==> src/rtl/mem_port_arbiter.sv <==
// mem_port_arbiter: round-robin sharing of one pulse-request memory port between two requesters
module mem_port_arbiter #(
  parameter int unsigned TIMEOUT_CYCLES = 1024
) (
  input  logic        clk,
  input  logic        rst,
  input  logic        m0_request_enable,
  input  logic        m0_mode,
  input  logic [31:0] m0_addr,
  input  logic [31:0] m0_wdata,
  input  logic [3:0]  m0_wstrb,
  output logic        m0_response_enable,
  output logic [31:0] m0_data,
  input  logic        m1_request_enable,
  input  logic        m1_mode,
  input  logic [31:0] m1_addr,
  input  logic [31:0] m1_wdata,
  input  logic [3:0]  m1_wstrb,
  output logic        m1_response_enable,
  output logic [31:0] m1_data,
  output logic        mem_request_enable,
  output logic        mem_mode,
  output logic [31:0] mem_addr,
  output logic [31:0] mem_wdata,
  output logic [3:0]  mem_wstrb,
  input  logic        mem_response_enable,
  input  logic [31:0] mem_data,
  output logic        err_timeout,
  output logic        err_overflow
);
  typedef enum logic {IDLE, WAIT} state_t;
  state_t state, state_n;
  logic [1:0] req, v, clr, rq_mode, s_mode;
  logic [1:0][31:0] rq_addr, rq_wdata, s_addr, s_wdata;
  logic [1:0][3:0] rq_wstrb, s_wstrb;
  logic [31:0] cnt;
  logic last_grant, owner, gnt, issue, finish, tmo, done;
  assign req = {m1_request_enable, m0_request_enable};
  assign rq_mode = {m1_mode, m0_mode};
  assign rq_addr = {m1_addr, m0_addr};
  assign rq_wdata = {m1_wdata, m0_wdata};
  assign rq_wstrb = {m1_wstrb, m0_wstrb};
  assign done = finish | tmo;
  assign clr = {done & owner, done & ~owner};
  // Next-state and grant decision; a tie goes to the port not granted last
  always_comb begin
    state_n = state;
    issue = 1'b0;
    finish = 1'b0;
    tmo = 1'b0;
    gnt = (v[0] && v[1]) ? ~last_grant : v[1];
    if (state == IDLE) begin
      issue = |v;
      state_n = issue ? WAIT : IDLE;
    end else begin
      finish = mem_response_enable;
      tmo = !mem_response_enable && TIMEOUT_CYCLES != 0 && cnt == TIMEOUT_CYCLES;
      state_n = (finish || tmo) ? IDLE : WAIT;
    end
  end
  // State register
  always_ff @(posedge clk)
    state <= rst ? IDLE : state_n;
  // Pending slots load only when empty; a request in the clearing cycle sees the slot full
  always_ff @(posedge clk)
    for (int k = 0; k < 2; k++)
      if (rst) v[k] <= 1'b0;
      else if (clr[k]) v[k] <= 1'b0;
      else if (req[k] && !v[k]) begin
        v[k] <= 1'b1;
        s_mode[k] <= rq_mode[k];
        s_addr[k] <= rq_addr[k];
        s_wdata[k] <= rq_wdata[k];
        s_wstrb[k] <= rq_wstrb[k];
      end
  // Downstream issue, response routing, timeout counter and error pulses
  always_ff @(posedge clk)
    if (rst) begin
      mem_request_enable <= 1'b0;
      mem_mode <= 1'b0;
      mem_addr <= '0;
      mem_wdata <= '0;
      mem_wstrb <= '0;
      m0_response_enable <= 1'b0;
      m1_response_enable <= 1'b0;
      m0_data <= '0;
      m1_data <= '0;
      err_timeout <= 1'b0;
      err_overflow <= 1'b0;
      owner <= 1'b0;
      last_grant <= 1'b1;
      cnt <= '0;
    end else begin
      mem_request_enable <= issue;
      if (issue) begin
        mem_mode <= s_mode[gnt];
        mem_addr <= s_addr[gnt];
        mem_wdata <= s_wdata[gnt];
        mem_wstrb <= s_wstrb[gnt];
        owner <= gnt;
      end
      cnt <= issue ? '0 : (state == WAIT && TIMEOUT_CYCLES != 0) ? cnt + 32'd1 : cnt;
      m0_response_enable <= done && !owner;
      m1_response_enable <= done && owner;
      if (done && !owner) m0_data <= tmo ? '0 : mem_data;
      if (done && owner) m1_data <= tmo ? '0 : mem_data;
      last_grant <= finish ? owner : last_grant;
      err_timeout <= tmo;
      err_overflow <= |(req & v);
    end
endmodule

==> config.mk <==
export PLATFORM = ihp-sg13g2
export DESIGN_NAME = mem_port_arbiter
export DESIGN_NICKNAME = d
export VERILOG_FILES = /design/src/rtl/mem_port_arbiter.sv
export SDC_FILE = /design/constraint.sdc
export NUM_CORES = 1
export LEC_CHECK = 0
export ABC_AREA = 1
export BUFFER_PORTS_ARGS = -buffer_cell sg13g2_buf_2
export CAP_MARGIN = 0
export CORE_MARGIN = 30
export CORE_UTILIZATION = 54
export DETAILED_ROUTE_END_ITERATION = 16
export PLACE_DENSITY = 0.91
export RECOVER_POWER = 50
export SLEW_MARGIN = 20
export SYNTH_ARGS = -nofsm -noshare
export SYNTH_HDL_FRONTEND = slang
export SYNTH_SLANG_ARGS = --single-unit
==> constraint.sdc <==
create_clock -name clk -period 2.2 [get_ports clk]
set_input_delay 0.11 -clock clk [delete_from_list [all_inputs] [get_ports clk]]
set_output_delay 0.11 -clock clk [all_outputs]
set_load 0.01 [all_outputs]
==> ihp-sg13g2_excerpts/config.mk <==
# From ihp-sg13g2/config.mk (excerpt)
# A value set with ?= is a default, which the design's own settings replace.
export DONT_USE_CELLS += \
sg13g2_lgcp_1 \
sg13g2_sighold \
sg13g2_slgcp_1 \
sg13g2_dfrbp_2
export IO_PLACER_V ?= Metal2
export IO_PLACER_H ?= Metal3
export CORE_MARGIN ?= 17.5
export PLACE_DENSITY ?= 0.65
export MIN_ROUTING_LAYER    ?= Metal2
export MAX_ROUTING_LAYER    ?= Metal5
==> ihp-sg13g2_excerpts/tech.lef <==
# From ihp-sg13g2/lef/sg13g2_tech.lef (excerpt)
LAYER Metal1
  TYPE ROUTING ;
  DIRECTION HORIZONTAL ;
  PITCH 0.42 ;
  WIDTH 0.16 ;
END Metal1
LAYER Metal2
  TYPE ROUTING ;
  DIRECTION VERTICAL ;
  PITCH 0.48 ;
  WIDTH 0.20 ;
END Metal2
LAYER Metal3
  TYPE ROUTING ;
  DIRECTION HORIZONTAL ;
  PITCH 0.42 ;
  WIDTH 0.20 ;
END Metal3
LAYER Metal4
  TYPE ROUTING ;
  DIRECTION VERTICAL ;
  PITCH 0.48 ;
  WIDTH 0.20 ;
END Metal4
LAYER Metal5
  TYPE ROUTING ;
  DIRECTION HORIZONTAL ;
  PITCH 0.42 ;
  WIDTH 0.20 ;
END Metal5
# From ihp-sg13g2/lef/sg13g2_stdcell.lef (excerpt)
SITE CoreSite
  CLASS CORE ;
  SIZE 0.48 BY 3.78 ;
END CoreSite
==> ihp-sg13g2_excerpts/setRC.tcl <==
# From ihp-sg13g2/setRC.tcl (excerpt)
# Resistance in kohm and capacitance in pF, per um of wire. Final timing uses extracted values instead.
set_layer_rc -layer Metal2 -resistance 2.53519E-03 -capacitance 1.69121E-04
set_layer_rc -layer Metal3 -resistance 1.54329E-03 -capacitance 1.82832E-04
set_layer_rc -layer Metal4 -resistance 6.31424E-04 -capacitance 1.66454E-04
set_layer_rc -layer Metal5 -resistance 6.84051E-04 -capacitance 8.57431E-05
set_wire_rc -signal -resistance 2.07259E-03 -capacitance 1.73072E-04
set_wire_rc -clock -resistance 2.48603E-03 -capacitance 1.44812E-04
==> ihp-sg13g2_excerpts/cells.lib <==
/* Excerpt of the cell library that the flow read, with its values unchanged. Cells: for some kinds
   of gate, the type with the most total area after synthesis (run 1). It also covers part of the
   worst setup path after synthesis (run 1). Some of that path's arcs have their delay table, with
   only the index points near the path's slews and loads. Further tables are examples, with their
   first few index points only. Other cells, attributes and tables are omitted. */
/* ihp-sg13g2/lib/sg13g2_stdcell_typ_1p20V_25C.lib */
library (sg13g2_stdcell_typ_1p20V_25C) {
  delay_model : table_lookup;
  capacitive_load_unit (1,pf);
  leakage_power_unit : "1pW";
  time_unit : "1ns";
  voltage_unit : "1V";
  nom_temperature : 25;
  nom_voltage : 1.2;
  operating_conditions (sg13g2_stdcell_typ_1p20V_25C) {
    process : 1;
    temperature : 25;
    voltage : 1.2;
  }
  lu_table_template (TIMING_DELAY_7x7ds1) {
    variable_1 : input_net_transition;
    variable_2 : total_output_net_capacitance;
  }
  power_lut_template (passive_POWER_7x1ds1) {
    variable_1 : input_transition_time;
  }
  cell (sg13g2_dfrbpq_1) {
    area : 48.9888;
    cell_leakage_power : 510.516;
    pin (Q) {
      direction : "output";
      function : "IQ";
      timing () {
        related_pin : "CLK";
        timing_sense : non_unate;
        timing_type : rising_edge;
        cell_rise (TIMING_DELAY_7x7ds1) {
          index_1 ("0.0186, 0.0966");
          index_2 ("0.001, 0.0234");
          values ( \
            "0.156312, 0.221556", \
            "0.193883, 0.259702" \
          );
        }
      }
    }
    pin (CLK) {
      direction : "input";
      capacitance : 0.00276968;
      internal_power () {
        rise_power (passive_POWER_7x1ds1) {
          index_1 ("0.0186, 0.0966");
          values ( \
            "0.0110468, 0.0106605" \
          );
        }
      }
    }
    pin (D) {
      direction : "input";
      capacitance : 0.00141962;
    }
    pin (RESET_B) {
      direction : "input";
      capacitance : 0.00508666;
    }
    ff (IQ,IQN) {
      clear : "RESET_B'";
      clocked_on : "CLK";
      next_state : "D";
    }
  }
  cell (sg13g2_inv_8) {
    area : 18.144;
    pin (Y) {
      direction : "output";
      function : "!(A)";
      timing () {
        related_pin : "A";
        timing_sense : negative_unate;
        timing_type : combinational;
        cell_fall (TIMING_DELAY_7x7ds1) {
          index_1 ("0.0186, 0.0966");
          index_2 ("0.001, 0.1872");
          values ( \
            "0.0159371, 0.0723144", \
            "0.0310848, 0.117886" \
          );
        }
      }
    }
    pin (A) {
      direction : "input";
      capacitance : 0.0224507;
    }
  }
  cell (sg13g2_mux2_1) {
    area : 18.144;
    cell_leakage_power : 246.339;
    pin (X) {
      direction : "output";
      function : "(!S*A0)+(S*A1)";
    }
    pin (A0) {
      direction : "input";
      capacitance : 0.00278055;
    }
    pin (A1) {
      direction : "input";
      capacitance : 0.00288461;
    }
    pin (S) {
      direction : "input";
      capacitance : 0.00505031;
    }
  }
  cell (sg13g2_nand2_1) {
    area : 7.2576;
    cell_leakage_power : 81.2456;
    pin (Y) {
      direction : "output";
      function : "!(A*B)";
    }
    pin (A) {
      direction : "input";
      capacitance : 0.00288593;
    }
    pin (B) {
      direction : "input";
      capacitance : 0.00297812;
    }
  }
  cell (sg13g2_nand2_2) {
    area : 10.8864;
    pin (Y) {
      direction : "output";
      function : "!(A*B)";
      timing () {
        related_pin : "A";
        timing_sense : negative_unate;
        timing_type : combinational;
        cell_fall (TIMING_DELAY_7x7ds1) {
          index_1 ("0.0966, 0.174");
          index_2 ("0.001, 0.0468");
          values ( \
            "0.0486642, 0.169885", \
            "0.0604594, 0.205843" \
          );
        }
      }
    }
    pin (A) {
      direction : "input";
      capacitance : 0.00559162;
    }
    pin (B) {
      direction : "input";
      capacitance : 0.00571313;
    }
  }
  cell (sg13g2_nor2_1) {
    area : 7.2576;
    cell_leakage_power : 82.9235;
    pin (Y) {
      direction : "output";
      function : "!(A+B)";
    }
    pin (A) {
      direction : "input";
      capacitance : 0.00304068;
    }
    pin (B) {
      direction : "input";
      capacitance : 0.00291906;
    }
  }
  cell (sg13g2_nor2b_2) {
    area : 12.7008;
    pin (Y) {
      direction : "output";
      function : "!(A+!B_N)";
      timing () {
        related_pin : "B_N";
        timing_sense : positive_unate;
        timing_type : combinational;
        cell_rise (TIMING_DELAY_7x7ds1) {
          index_1 ("0.0186, 0.0966");
          index_2 ("0.001, 0.0468, 0.078");
          values ( \
            "0.0785573, 0.213982, 0.30378", \
            "0.116584, 0.252127, 0.34221" \
          );
        }
      }
    }
    pin (A) {
      direction : "input";
      capacitance : 0.00567165;
    }
    pin (B_N) {
      direction : "input";
      capacitance : 0.00268047;
    }
  }
  cell (sg13g2_o21ai_1) {
    area : 9.072;
    cell_leakage_power : 126.64;
    pin (Y) {
      direction : "output";
      function : "!((A1+A2)*B1)";
    }
    pin (A1) {
      direction : "input";
      capacitance : 0.00337155;
    }
    pin (A2) {
      direction : "input";
      capacitance : 0.0033406;
    }
    pin (B1) {
      direction : "input";
      capacitance : 0.00320963;
    }
  }
}
Word-level counts from Yosys, hierarchy flattened
Index checks and enable logic that the tools add are counted.
{"block": "word_totals", "in_bits": 175, "out_inout_bits": 138, "reg_bits": 313, "elab_cells": 71}
{"block": "classes", "n_reduce_logical": 18, "muxes": 16, "order_cmp": 1, "n_addsub": 1, "bitwise": 9, "eq_ne": 1}
{"cell": "2-to-1 mux 32 bit", "n": 5}
{"cell": "adder 32 x 1 -> 32 bit, second input constant", "n": 1}
{"cell": "== test 32 x 11 -> 1 bit, second input constant", "n": 1}
{"cell": "OR reduction 2 bit", "n": 5}
{"cell": "2-to-1 mux 1 bit", "n": 9}
{"cell": "2-to-1 mux 4 bit", "n": 2}
{"cell": "logical AND 1 bit", "n": 6}
{"cell": "AND reduction 3 bit", "n": 2}
{"cell": "inverter 1 bit", "n": 5}
{"cell": "logical NOT 1 bit", "n": 4}
{"cell": "bitwise AND 1 bit", "n": 2}
{"cell": "bitwise AND 2 bit", "n": 1}
{"cell": "less-than comparator 1 x 2 -> 1 bit, second input constant", "n": 1}
{"cell": "logical OR 1 bit", "n": 1}
{"cell": "OR 1 bit", "n": 1}

Longest topological paths before layout
Gate-level depths: netlist (run 1).
{"block": "logic_depth", "ltp_word": 7, "ltp_mapped": 15, "depth_no_buf": 15}

Worst setup path after synthesis (run 1)
No wires, ideal clock.
{"block": "synth_timing", "path_type": "register to register", "startpoint": "register state", "endpoint": "register cnt[29]", "setup_time_ps": 119, "synth_period_minus_slack_ps": 1941, "path_slack_ps": 259, "arrival_ps": 1821, "n_path_buf": 1, "t_required_ps": 2081, "stages_incl_launch_ff": 15, "cell_sequence": "dfrbpq_1 -> buf_16 -> inv_8 -> nor3_2 -> nand4_1 -> nor3_2 -> nand4_1 -> nor3_2 -> nand3_1 -> nor3_2 -> nand3_1 -> nor3_2 -> nand2_2 -> nand2b_2 -> nor2b_2"}
{"block": "synth_between", "elab_chain_len": 2}
{"element": "start, declared", "line_no": "32", "source": "state_t state, state_n;"}
{"element": "start signal, assigned", "line_no": "63", "source": "state <= rst ? IDLE : state_n;"}
{"element": "2-to-1 mux 1 bit", "line_no": "52", "source": "if (state == IDLE) begin"}
{"element": "OR reduction 2 bit (no source line)"}
{"element": "end signal, assigned", "line_no": "102", "source": "cnt <= issue ? '0 : (state == WAIT && TIMEOUT_CYCLES != 0) ? cnt + 32'd1 : cnt;"}
{"element": "end, declared", "line_no": "36", "source": "logic [31:0] cnt;"}
Several ways; a longest one is shown, not always the timed one.
A chain may end at the register's enable or synchronous reset.

Worst setup path in the final report (run 1)
{"block": "layout_timing", "startpoint": "register cnt[1]", "endpoint": "register cnt[29]"}
{"block": "layout_between", "elab_chain_len": 1}
{"element": "adder 32 x 1 -> 32 bit", "line_no": "102"}
No other way between the ends.

The excerpt's cells in the synthesized netlist (run 1)
{"lib_cell": "dfrbpq_1", "n": 313, "area_um2": 15333.5}
{"lib_cell": "mux2_1", "n": 85, "area_um2": 1542.2}
{"lib_cell": "o21ai_1", "n": 155, "area_um2": 1406.2}
{"lib_cell": "nor2_1", "n": 167, "area_um2": 1212.0}
{"lib_cell": "nand2_1", "n": 159, "area_um2": 1154.0}
{"lib_cell": "inv_8", "n": 1, "area_um2": 18.1}
{"lib_cell": "nor2b_2", "n": 1, "area_um2": 12.7}
{"lib_cell": "nand2_2", "n": 1, "area_um2": 10.9}
{"lib_cell": "other types (18)", "n": 458, "area_um2": 3610.7}
{"lib_cell": "total", "n": 1340, "area_um2": 24300.3}

Cell delays on the worst setup path before layout (run 1)
No wires, ideal clock.
{"block": "synth_path_start", "path_type": "register to register", "launch_clock_arrival_ns": 0.0000}
{"lib_cell": "dfrbpq_1", "arc": "CLK -> Q", "edges": "rise -> rise", "in_slew_ns": 0.0000, "output_load_pF": 0.0173, "cell_delay_ns": 0.1948}
{"lib_cell": "buf_16", "arc": "A -> X", "edges": "rise -> rise", "in_slew_ns": 0.0798, "output_load_pF": 0.0471, "cell_delay_ns": 0.0948}
{"lib_cell": "inv_8", "arc": "A -> Y", "edges": "rise -> fall", "in_slew_ns": 0.0283, "output_load_pF": 0.0212, "cell_delay_ns": 0.0243}
{"lib_cell": "nor3_2", "arc": "A -> Y", "edges": "fall -> rise", "in_slew_ns": 0.0162, "output_load_pF": 0.0089, "cell_delay_ns": 0.1042}
{"lib_cell": "nand4_1", "arc": "A -> Y", "edges": "rise -> fall", "in_slew_ns": 0.0976, "output_load_pF": 0.0133, "cell_delay_ns": 0.1861}
{"lib_cell": "nor3_2", "arc": "C -> Y", "edges": "fall -> rise", "in_slew_ns": 0.1849, "output_load_pF": 0.0094, "cell_delay_ns": 0.1280}
{"lib_cell": "nand4_1", "arc": "A -> Y", "edges": "rise -> fall", "in_slew_ns": 0.1180, "output_load_pF": 0.0139, "cell_delay_ns": 0.1981}
{"lib_cell": "nor3_2", "arc": "C -> Y", "edges": "fall -> rise", "in_slew_ns": 0.1934, "output_load_pF": 0.0118, "cell_delay_ns": 0.1418}
{"lib_cell": "nand3_1", "arc": "A -> Y", "edges": "rise -> fall", "in_slew_ns": 0.1327, "output_load_pF": 0.0111, "cell_delay_ns": 0.1473}
{"lib_cell": "nor3_2", "arc": "C -> Y", "edges": "fall -> rise", "in_slew_ns": 0.1285, "output_load_pF": 0.0115, "cell_delay_ns": 0.1257}
{"lib_cell": "nand3_1", "arc": "A -> Y", "edges": "rise -> fall", "in_slew_ns": 0.1216, "output_load_pF": 0.0111, "cell_delay_ns": 0.1438}
{"lib_cell": "nor3_2", "arc": "C -> Y", "edges": "fall -> rise", "in_slew_ns": 0.1267, "output_load_pF": 0.0146, "cell_delay_ns": 0.1402}
{"lib_cell": "nand2_2", "arc": "A -> Y", "edges": "rise -> fall", "in_slew_ns": 0.1393, "output_load_pF": 0.0084, "cell_delay_ns": 0.0768}
{"lib_cell": "nand2b_2", "arc": "B -> Y", "edges": "fall -> rise", "in_slew_ns": 0.0573, "output_load_pF": 0.0027, "cell_delay_ns": 0.0323}
{"lib_cell": "nor2b_2", "arc": "B_N -> Y", "edges": "rise -> rise", "in_slew_ns": 0.0252, "output_load_pF": 0.0014, "cell_delay_ns": 0.0830}
{"block": "synth_path_end", "arrival_ns": 1.8212, "t_required_ns": 2.0806, "path_slack_ns": 0.2593}

==> flow_summary.json, run 1 <==
{
  "critPathCaptureType": "register",
  "layout-area-overhead-vs-synth_pct": 38.7,
  "initial_core_util": 0.542,
  "vias_per_cell": 5.97,
  "max-cap-violations": 0,
  "detail_route.first_pass.iterations": 5,
  "worstHoldPathType": "input port to register",
  "post-route-cell-area_um2": 33700,
  "final_period_minus_worst_setup_slack_ps": 2150,
  "io_pins": 313,
  "synth_seq_cells": 313,
  "setup_total_negative_slack_ps": 0,
  "post-route-period-util": 0.975,
  "path_clk_slew_ps": 30,
  "synth_compound_area_frac": 0.101,
  "grt_pass1_vias": 12611,
  "num_vias": 13060,
  "max_slew_margin": 0.885,
  "place.detailed.hpwl_um": 46700,
  "synth_comb_area_leader": "simple AND/OR/NAND/NOR gates",
  "crit_path_max_fanout": 5,
  "detail_route.iter0.violations": 1318,
  "groute.layer.metal3.usage": 0.164,
  "tightestPinTransition_ps": 288,
  "drive_gt1_frac": 0.117,
  "synthSimpleGateAreaFrac": 0.145,
  "drt.antenna.violating_nets": 0,
  "worst_setup_path_start_kind": "register",
  "globalRouteTotalUtil": 0.125,
  "grt_max_degree": 9,
  "post-route-drc-count": 0,
  "cts_buffers": 49,
  "yosys.area_share.xor_xnor": 0.000597,
  "syn_inst": 1340,
  "netlist.top_cell.by_area": "dfrbpq_1",
  "die_width_um": 272,
  "postRouteWirelength_um": 73300,
  "number_of_max_fanout_violations_in_the_final_report": 0,
  "die_area_um2": 74100,
  "wl_per_cell_um": 33.5,
  "worst_ir_drop_vdd_v": 0.00888,
  "tritoncts_num_sinks": 313,
  "clkLatencyLatePin_ps": 310,
  "routabilityCongestion": 0.587,
  "final_max_slew_viol_count": 0,
  "crit_required_ps": 2370,
  "synthesis.yosys.warnings": 1,
  "fmax_ghz": 0.466,
  "rows": 56,
  "clockRootBuffer": "buf_8",
  "global_route.peak_usage_layer": "Metal2",
  "finalSetupViolations": 0,
  "core_area_um2": 44800,
  "synth_largest_type_area_fraction": 0.631,
  "synth_most_common_cell": "dfrbpq_1",
  "placed_area_um2": 29700,
  "die-height_um": 272,
  "timing.critical_path.arrival_ps": 2320,
  "synth_area_um2": 24300,
  "count_of_final_hold_check_violations": 0,
  "port_buffers": 312,
  "clockBufferDepth": 3,
  "count_of_distinct_cell_types_in_the_synthesized_netlist": 26,
  "antenna_violations_before_repair": 0,
  "antenna-diode-count": 0,
  "h-tree-depth": 3,
  "gr-usage-metal4": 0.0243,
  "finalClockSkew_ps": 20.2,
  "tritoncts_clock_tree": "built",
  "crit_type": "register to register",
  "final_net_count": 2364,
  "synthTopCellsByCount": "dfrbpq_1, nor2_1, nand2_1",
  "synth-seq-area-share": 0.631,
  "power.density_nw_per_um2": 449,
  "run_status": "finished clean",
  "avgSynthCellArea_um2": 18.1,
  "synth.area.mux_share": 0.0635,
  "ys.flop_type": "dfrbpq_1",
  "total_leakage_power_nw": 987,
  "tapCellCount": 0,
  "globalRouteOverflowTotal": 0,
  "synth.top_cells.by_area": "dfrbpq_1, mux2_1, o21ai_1, nor2_1, nand2_1",
  "global_route.usage.metal2": 0.331,
  "global_route_wire_length_before_repair_um": 103000
}
## repair_timing
item | CTS | global route
setup buffers | 0 | 11
pin swaps | 0 | 10
endpoints found under the setup margin | 8 | 131
resized for setup | 1 | 14
hold buffers | 110 | 12
hold endpoints to repair | 111 | 12
## stage by stage
stage	cells	util	hold slack, ps	setup WS, ps	power, mW
after floorplan	1652	-	218	259	9.55
after global placement	2003	0.663	277	201	10.1
after detailed placement	2005	0.663	280	18.5	10.1
after CTS	2166	0.750	0.162	21.7	14.9
after global routing	2189	0.752	0.547	-99.4	15.5
final	2189	0.752	21.5	54.0	15.1
## cells in the final DEF (no fill, tap or decap), types with 10 or more instances in the layout
| cell | count |
|---|---|
| a21oi_1 | 114 |
| nor2_1 | 167 |
| tiehi | 313 |
| nand2_1 | 159 |
| buf_1 | 251 |
| inv_1 | 151 |
| dlygate4sd3_1 | 122 |
| nor3_1 | 25 |
| dfrbpq_1 | 313 |
| nor2b_1 | 37 |
| buf_2 | 185 |
| o21ai_1 | 155 |
| nand3_1 | 15 |
| buf_8 | 13 |
| buf_16 | 41 |
| mux2_1 | 85 |
| nand4_1 | 10 |
## worst paths after layout
kind,from,to,slack (ps),cells after the start
setup reg to reg,cnt[1]$_SDFFE_PP0P_,cnt[29]$_SDFFE_PP0P_,50,14
hold reg to reg,mem_addr[30]$_SDFFE_PP0P_,mem_addr[30]$_SDFFE_PP0P_,290,2
setup / recovery,cnt[1]$_SDFFE_PP0P_,cnt[29]$_SDFFE_PP0P_,50,14
hold / removal,m1_addr[22],s_addr[54]$_DFFE_PP_,20,2
## registers in the layout, summed over array words and instances (netlist names)
name / flops
mem_wdata: 32
cnt: 32
state: 1
s_mode: 2
s_wdata: 64
mem_wstrb: 4
err_timeout: 1
s_addr: 64
m0_data: 32
last_grant: 1
m1_data: 32
m1_response_enable: 1
v: 2
mem_addr: 32
s_wstrb: 8
mem_request_enable: 1
m0_response_enable: 1
err_overflow: 1
mem_mode: 1
owner: 1
## layer usage
metal / up-vias / wire, µm
Metal4: 23 / 8230
Metal5: - / 133
Metal2: 6130 / 37800
Metal3: 910 / 27200
Metal1: 5997 / -
## final cells by class
cell class | count | area [µm²]
tie | 313 | 2270
multi-input combinational | 797 | 7570
timing repair buffer | 564 | 5620
clock buffer | 50 | 2070
inverter | 151 | 835
clock inverter | 1 | 5.44
fill | 1677 | 11100
sequential | 313 | 15300
## cell families (layout without fill, tap and decap cells)
family | Yosys count | after routing
multiplexers | 85 | 85
buffers and inverters | 229 | 766
XOR/XNOR | 1 | 1
AND/OR/NAND/NOR | 441 | 441
AO/OA/AOI/OAI | 270 | 270
flip-flops | 313 | 313
other | 1 | 313
## critical path, cell delays in order, from the launching register on
cell      delay (ps)
dfrbpq_1         230
nand2_1          110
nor3_2           130
nand4_1          120
buf_2            120
nor3_2           110
nand4_1          210
nor3_2           170
nand3_1          160
nor3_2           110
nand3_1          160
nor3_2           180
nand2_2           90
nand2b_2          40
nor2b_2           90
## power breakdown
part / internal, mW / total, mW / switching (mW)
registers: 8.59 / 8.89 / 0.293
clock network: 3.00 / 4.71 / 1.71
logic: 0.654 / 1.53 / 0.873
total: 12.3 / 15.1 / 2.88
No activity file was read; power rests on OpenSTA's default activity.
==> inputs of run 2 (changes only) <==
--- a/config.mk
+++ b/config.mk
@@ -5,10 +5,9 @@
 export SDC_FILE = /design/constraint.sdc
 export NUM_CORES = 1
 export LEC_CHECK = 0
-export ABC_AREA = 1
 export BUFFER_PORTS_ARGS = -buffer_cell sg13g2_buf_2
 export CAP_MARGIN = 0
-export CORE_MARGIN = 30
+export CORE_MARGIN = 25
 export CORE_UTILIZATION = 54
 export DETAILED_ROUTE_END_ITERATION = 16
 export PLACE_DENSITY = 0.91
==> run 2 against run 1 <==
Compared with the run above: global-route usage barely moved; clock skew fell by 9.0 ps; critical endpoint is now s_addr[63]$_DFFE_PP_; clock power barely moved; highest routed layer unchanged.
==> flow_summary.json, run 2 <==
{
  "clockBufferDepth": 3,
  "maximum_cell_stage_delay_along_the_critical_path_ps": 260,
  "finalSetupViolations": 0,
  "critical-path-slowest-cell": "buf_1",
  "synth_most_common_cell": "dfrbpq_1",
  "routabilityCongestion": 0.589,
  "count_of_final_hold_check_violations": 0,
  "max_slew_margin": 0.740,
  "rsz_0062_raised_after_global_routing": "no",
  "critPathCaptureType": "register",
  "clockRootBuffer": "buf_8",
  "final.fill_count": 1627,
  "synth_largest_type_area_fraction": 0.630,
  "critical_path.n_buffers_inverters": 4,
  "syn_inst": 1074,
  "drt.antenna.violating_nets": 0,
  "postLayoutCoreUtil": 0.756,
  "port_buffers": 312,
  "synth-seq-area-share": 0.630,
  "number_of_max_fanout_violations_in_the_final_report": 0,
  "detail_route.first_pass.iterations": 5,
  "power.density_nw_per_um2": 461,
  "die_width_um": 262,
  "grt_pass1_vias": 11333,
  "globalRouteOverflowTotal": 0,
  "count_of_distinct_cell_types_in_the_synthesized_netlist": 28,
  "final_net_count": 2073,
  "ys.flop_type": "dfrbpq_1",
  "rows": 55,
  "grt_max_degree": 9,
  "io_pins": 313,
  "crit_family": "buffers and inverters",
  "tritoncts_num_sinks": 313,
  "tritoncts_clock_tree": "built",
  "multi_input_area_um2": 7720,
  "crit_required_ps": 2380,
  "die_area_um2": 68800,
  "crit_path_start": "state$_SDFF_PP0_",
  "run_status": "finished clean",
  "h-tree-depth": 3,
  "synth_seq_cells": 313,
  "crit_path_max_fanout": 8,
  "cts-resized-gates": 0,
  "layout-area-overhead-vs-synth_pct": 36.7,
  "crit_type": "register to register",
  "vias_per_cell": 6.06,
  "worst_setup_path_start_kind": "register",
  "finalClockSkew_ps": 11.2,
  "num_vias": 11506,
  "synth_area_um2": 24400,
  "cts_setup_buffers": 0,
  "avgSynthCellArea_um2": 22.7,
  "mostFrequentLayoutCells": "dfrbpq_1, tiehi, buf_1, mux2_1, buf_2",
  "place.detailed.hpwl_um": 43200,
  "postRouteWirelength_um": 67200,
  "clkLatencyLatePin_ps": 310,
  "synth.top_cells.by_area": "dfrbpq_1, mux2_1, a21o_1, a22oi_1, nor2_1",
  "post-route-cell-area_um2": 33300,
  "worstHoldPathType": "input port to register",
  "initial_core_util": 0.553,
  "antenna_violations_before_repair": 0,
  "globalRouteTotalUtil": 0.124,
  "die-height_um": 262,
  "wl_per_cell_um": 35.4,
  "tightestPinTransition_ps": 652,
  "hold_path.startpoint": "m1_addr[8]",
  "antenna-diode-count": 0,
  "fmax_ghz": 0.512,
  "post-route-period-util": 0.888,
  "regArea_um2": 15300,
  "final_period_minus_worst_setup_slack_ps": 1950,
  "total_leakage_power_nw": 961,
  "tapCellCount": 0,
  "worstReg2RegStart": "state$_SDFF_PP0_",
  "path_clk_slew_ps": 30,
  "timing.critical_path.arrival_ps": 2130,
  "synthTopCellsByCount": "dfrbpq_1, mux2_1, nor2_1",
  "synthesis.yosys.warnings": 1,
  "setup_total_negative_slack_ps": 0,
  "placed_area_um2": 29400,
  "global_route_wire_length_before_repair_um": 95400,
  "drive_gt1_frac": 0.127,
  "core_area_um2": 44000,
  "cts_buffers": 49,
  "max-cap-violations": 0,
  "netlist.top_cell.by_area": "dfrbpq_1",
  "critical_path.cell_chain": "buf_1 -> and2_1 -> a21o_1 -> nand3b_1 -> a21oi_1 -> buf_1 -> buf_2 -> buf_2 -> mux2_1",
  "top_regs": "s_addr x64, s_wdata x64",
  "final_max_slew_viol_count": 0,
  "detail_route.iter0.violations": 1078,
  "worst_ir_drop_vdd_v": 0.00939,
  "post-route-drc-count": 0
}
-- run 2: changes by cell type after synthesis, sizes merged, moves of 69 or more --
cell | previous run | this run
mux2 | 85 | 208
a22oi | 0 | 72
o21ai | 155 | 8
nand2 | 160 | 45
a21oi | 115 | 11
inv | 151 | 82
-- run 2: path summary, 6_finish.rpt --
kind | to | slack (ps) | cells after the start
setup / recovery | s_addr[63]$_DFFE_PP_ | 250 | 9
hold / removal | s_addr[40]$_DFFE_PP_ | 30 | 2
setup reg to reg | s_addr[63]$_DFFE_PP_ | 250 | 9
hold reg to reg | m0_data[15]$_SDFFE_PP0P_ | 310 | 1
-- run 2: logic make-up after synthesis --
logic type / after synthesis / synth area share
XOR/XNOR: 24 / 0.0143
flip-flops: 313 / 0.630
AND/OR/NAND/NOR: 213 / 0.0746
buffers and inverters: 157 / 0.0516
AO/OA/AOI/OAI: 158 / 0.0746
other: 1 / 0.000298
multiplexers: 208 / 0.155
-- run 2: where the power goes --
group / total [mW] / switching (mW) / internal [mW]
clock: 4.72 / 1.71 / 3.00
combinational: 1.62 / 0.771 / 0.848
sequential: 9.02 / 0.349 / 8.67
total: 15.4 / 2.83 / 12.5
-- run 2: area by class of cell --
cell class | instances | area share
tie | 313 | 0.0683
inverter | 82 | 0.0134
timing repair buffer | 536 | 0.163
clock buffer | 50 | 0.0623
sequential | 313 | 0.461
clock inverter | 1 | 0.000164
multi-input combinational | 603 | 0.232
-- run 2: per-layer routing --
layer | vias up | wire, µm | track usage
Metal5 | - | 4 | 0
Metal3 | 684 | 24300 | 0.157
Metal4 | 6 | 6520 | 0.0154
Metal2 | 5539 | 36400 | 0.347
Metal1 | 5277 | - | -
-- run 2: repair_timing --
| action | CTS | global route |
|---|---|---|
| hold buffers | 123 | 9 |
| hold endpoints to repair | 123 | 9 |
| endpoints found under the setup margin | 0 | 0 |
-- run 2: per-stage QoR --
step	setup slack (ps)	power, mW	instances	hold WS (ps)
after floorplan	904	9.82	1386	218
after global routing	111	15.7	1898	2.89
after CTS	361	15.1	1889	0.295
after global placement	440	10.3	1715	255
after detailed placement	366	10.4	1715	255
final	246	15.4	1898	28.6
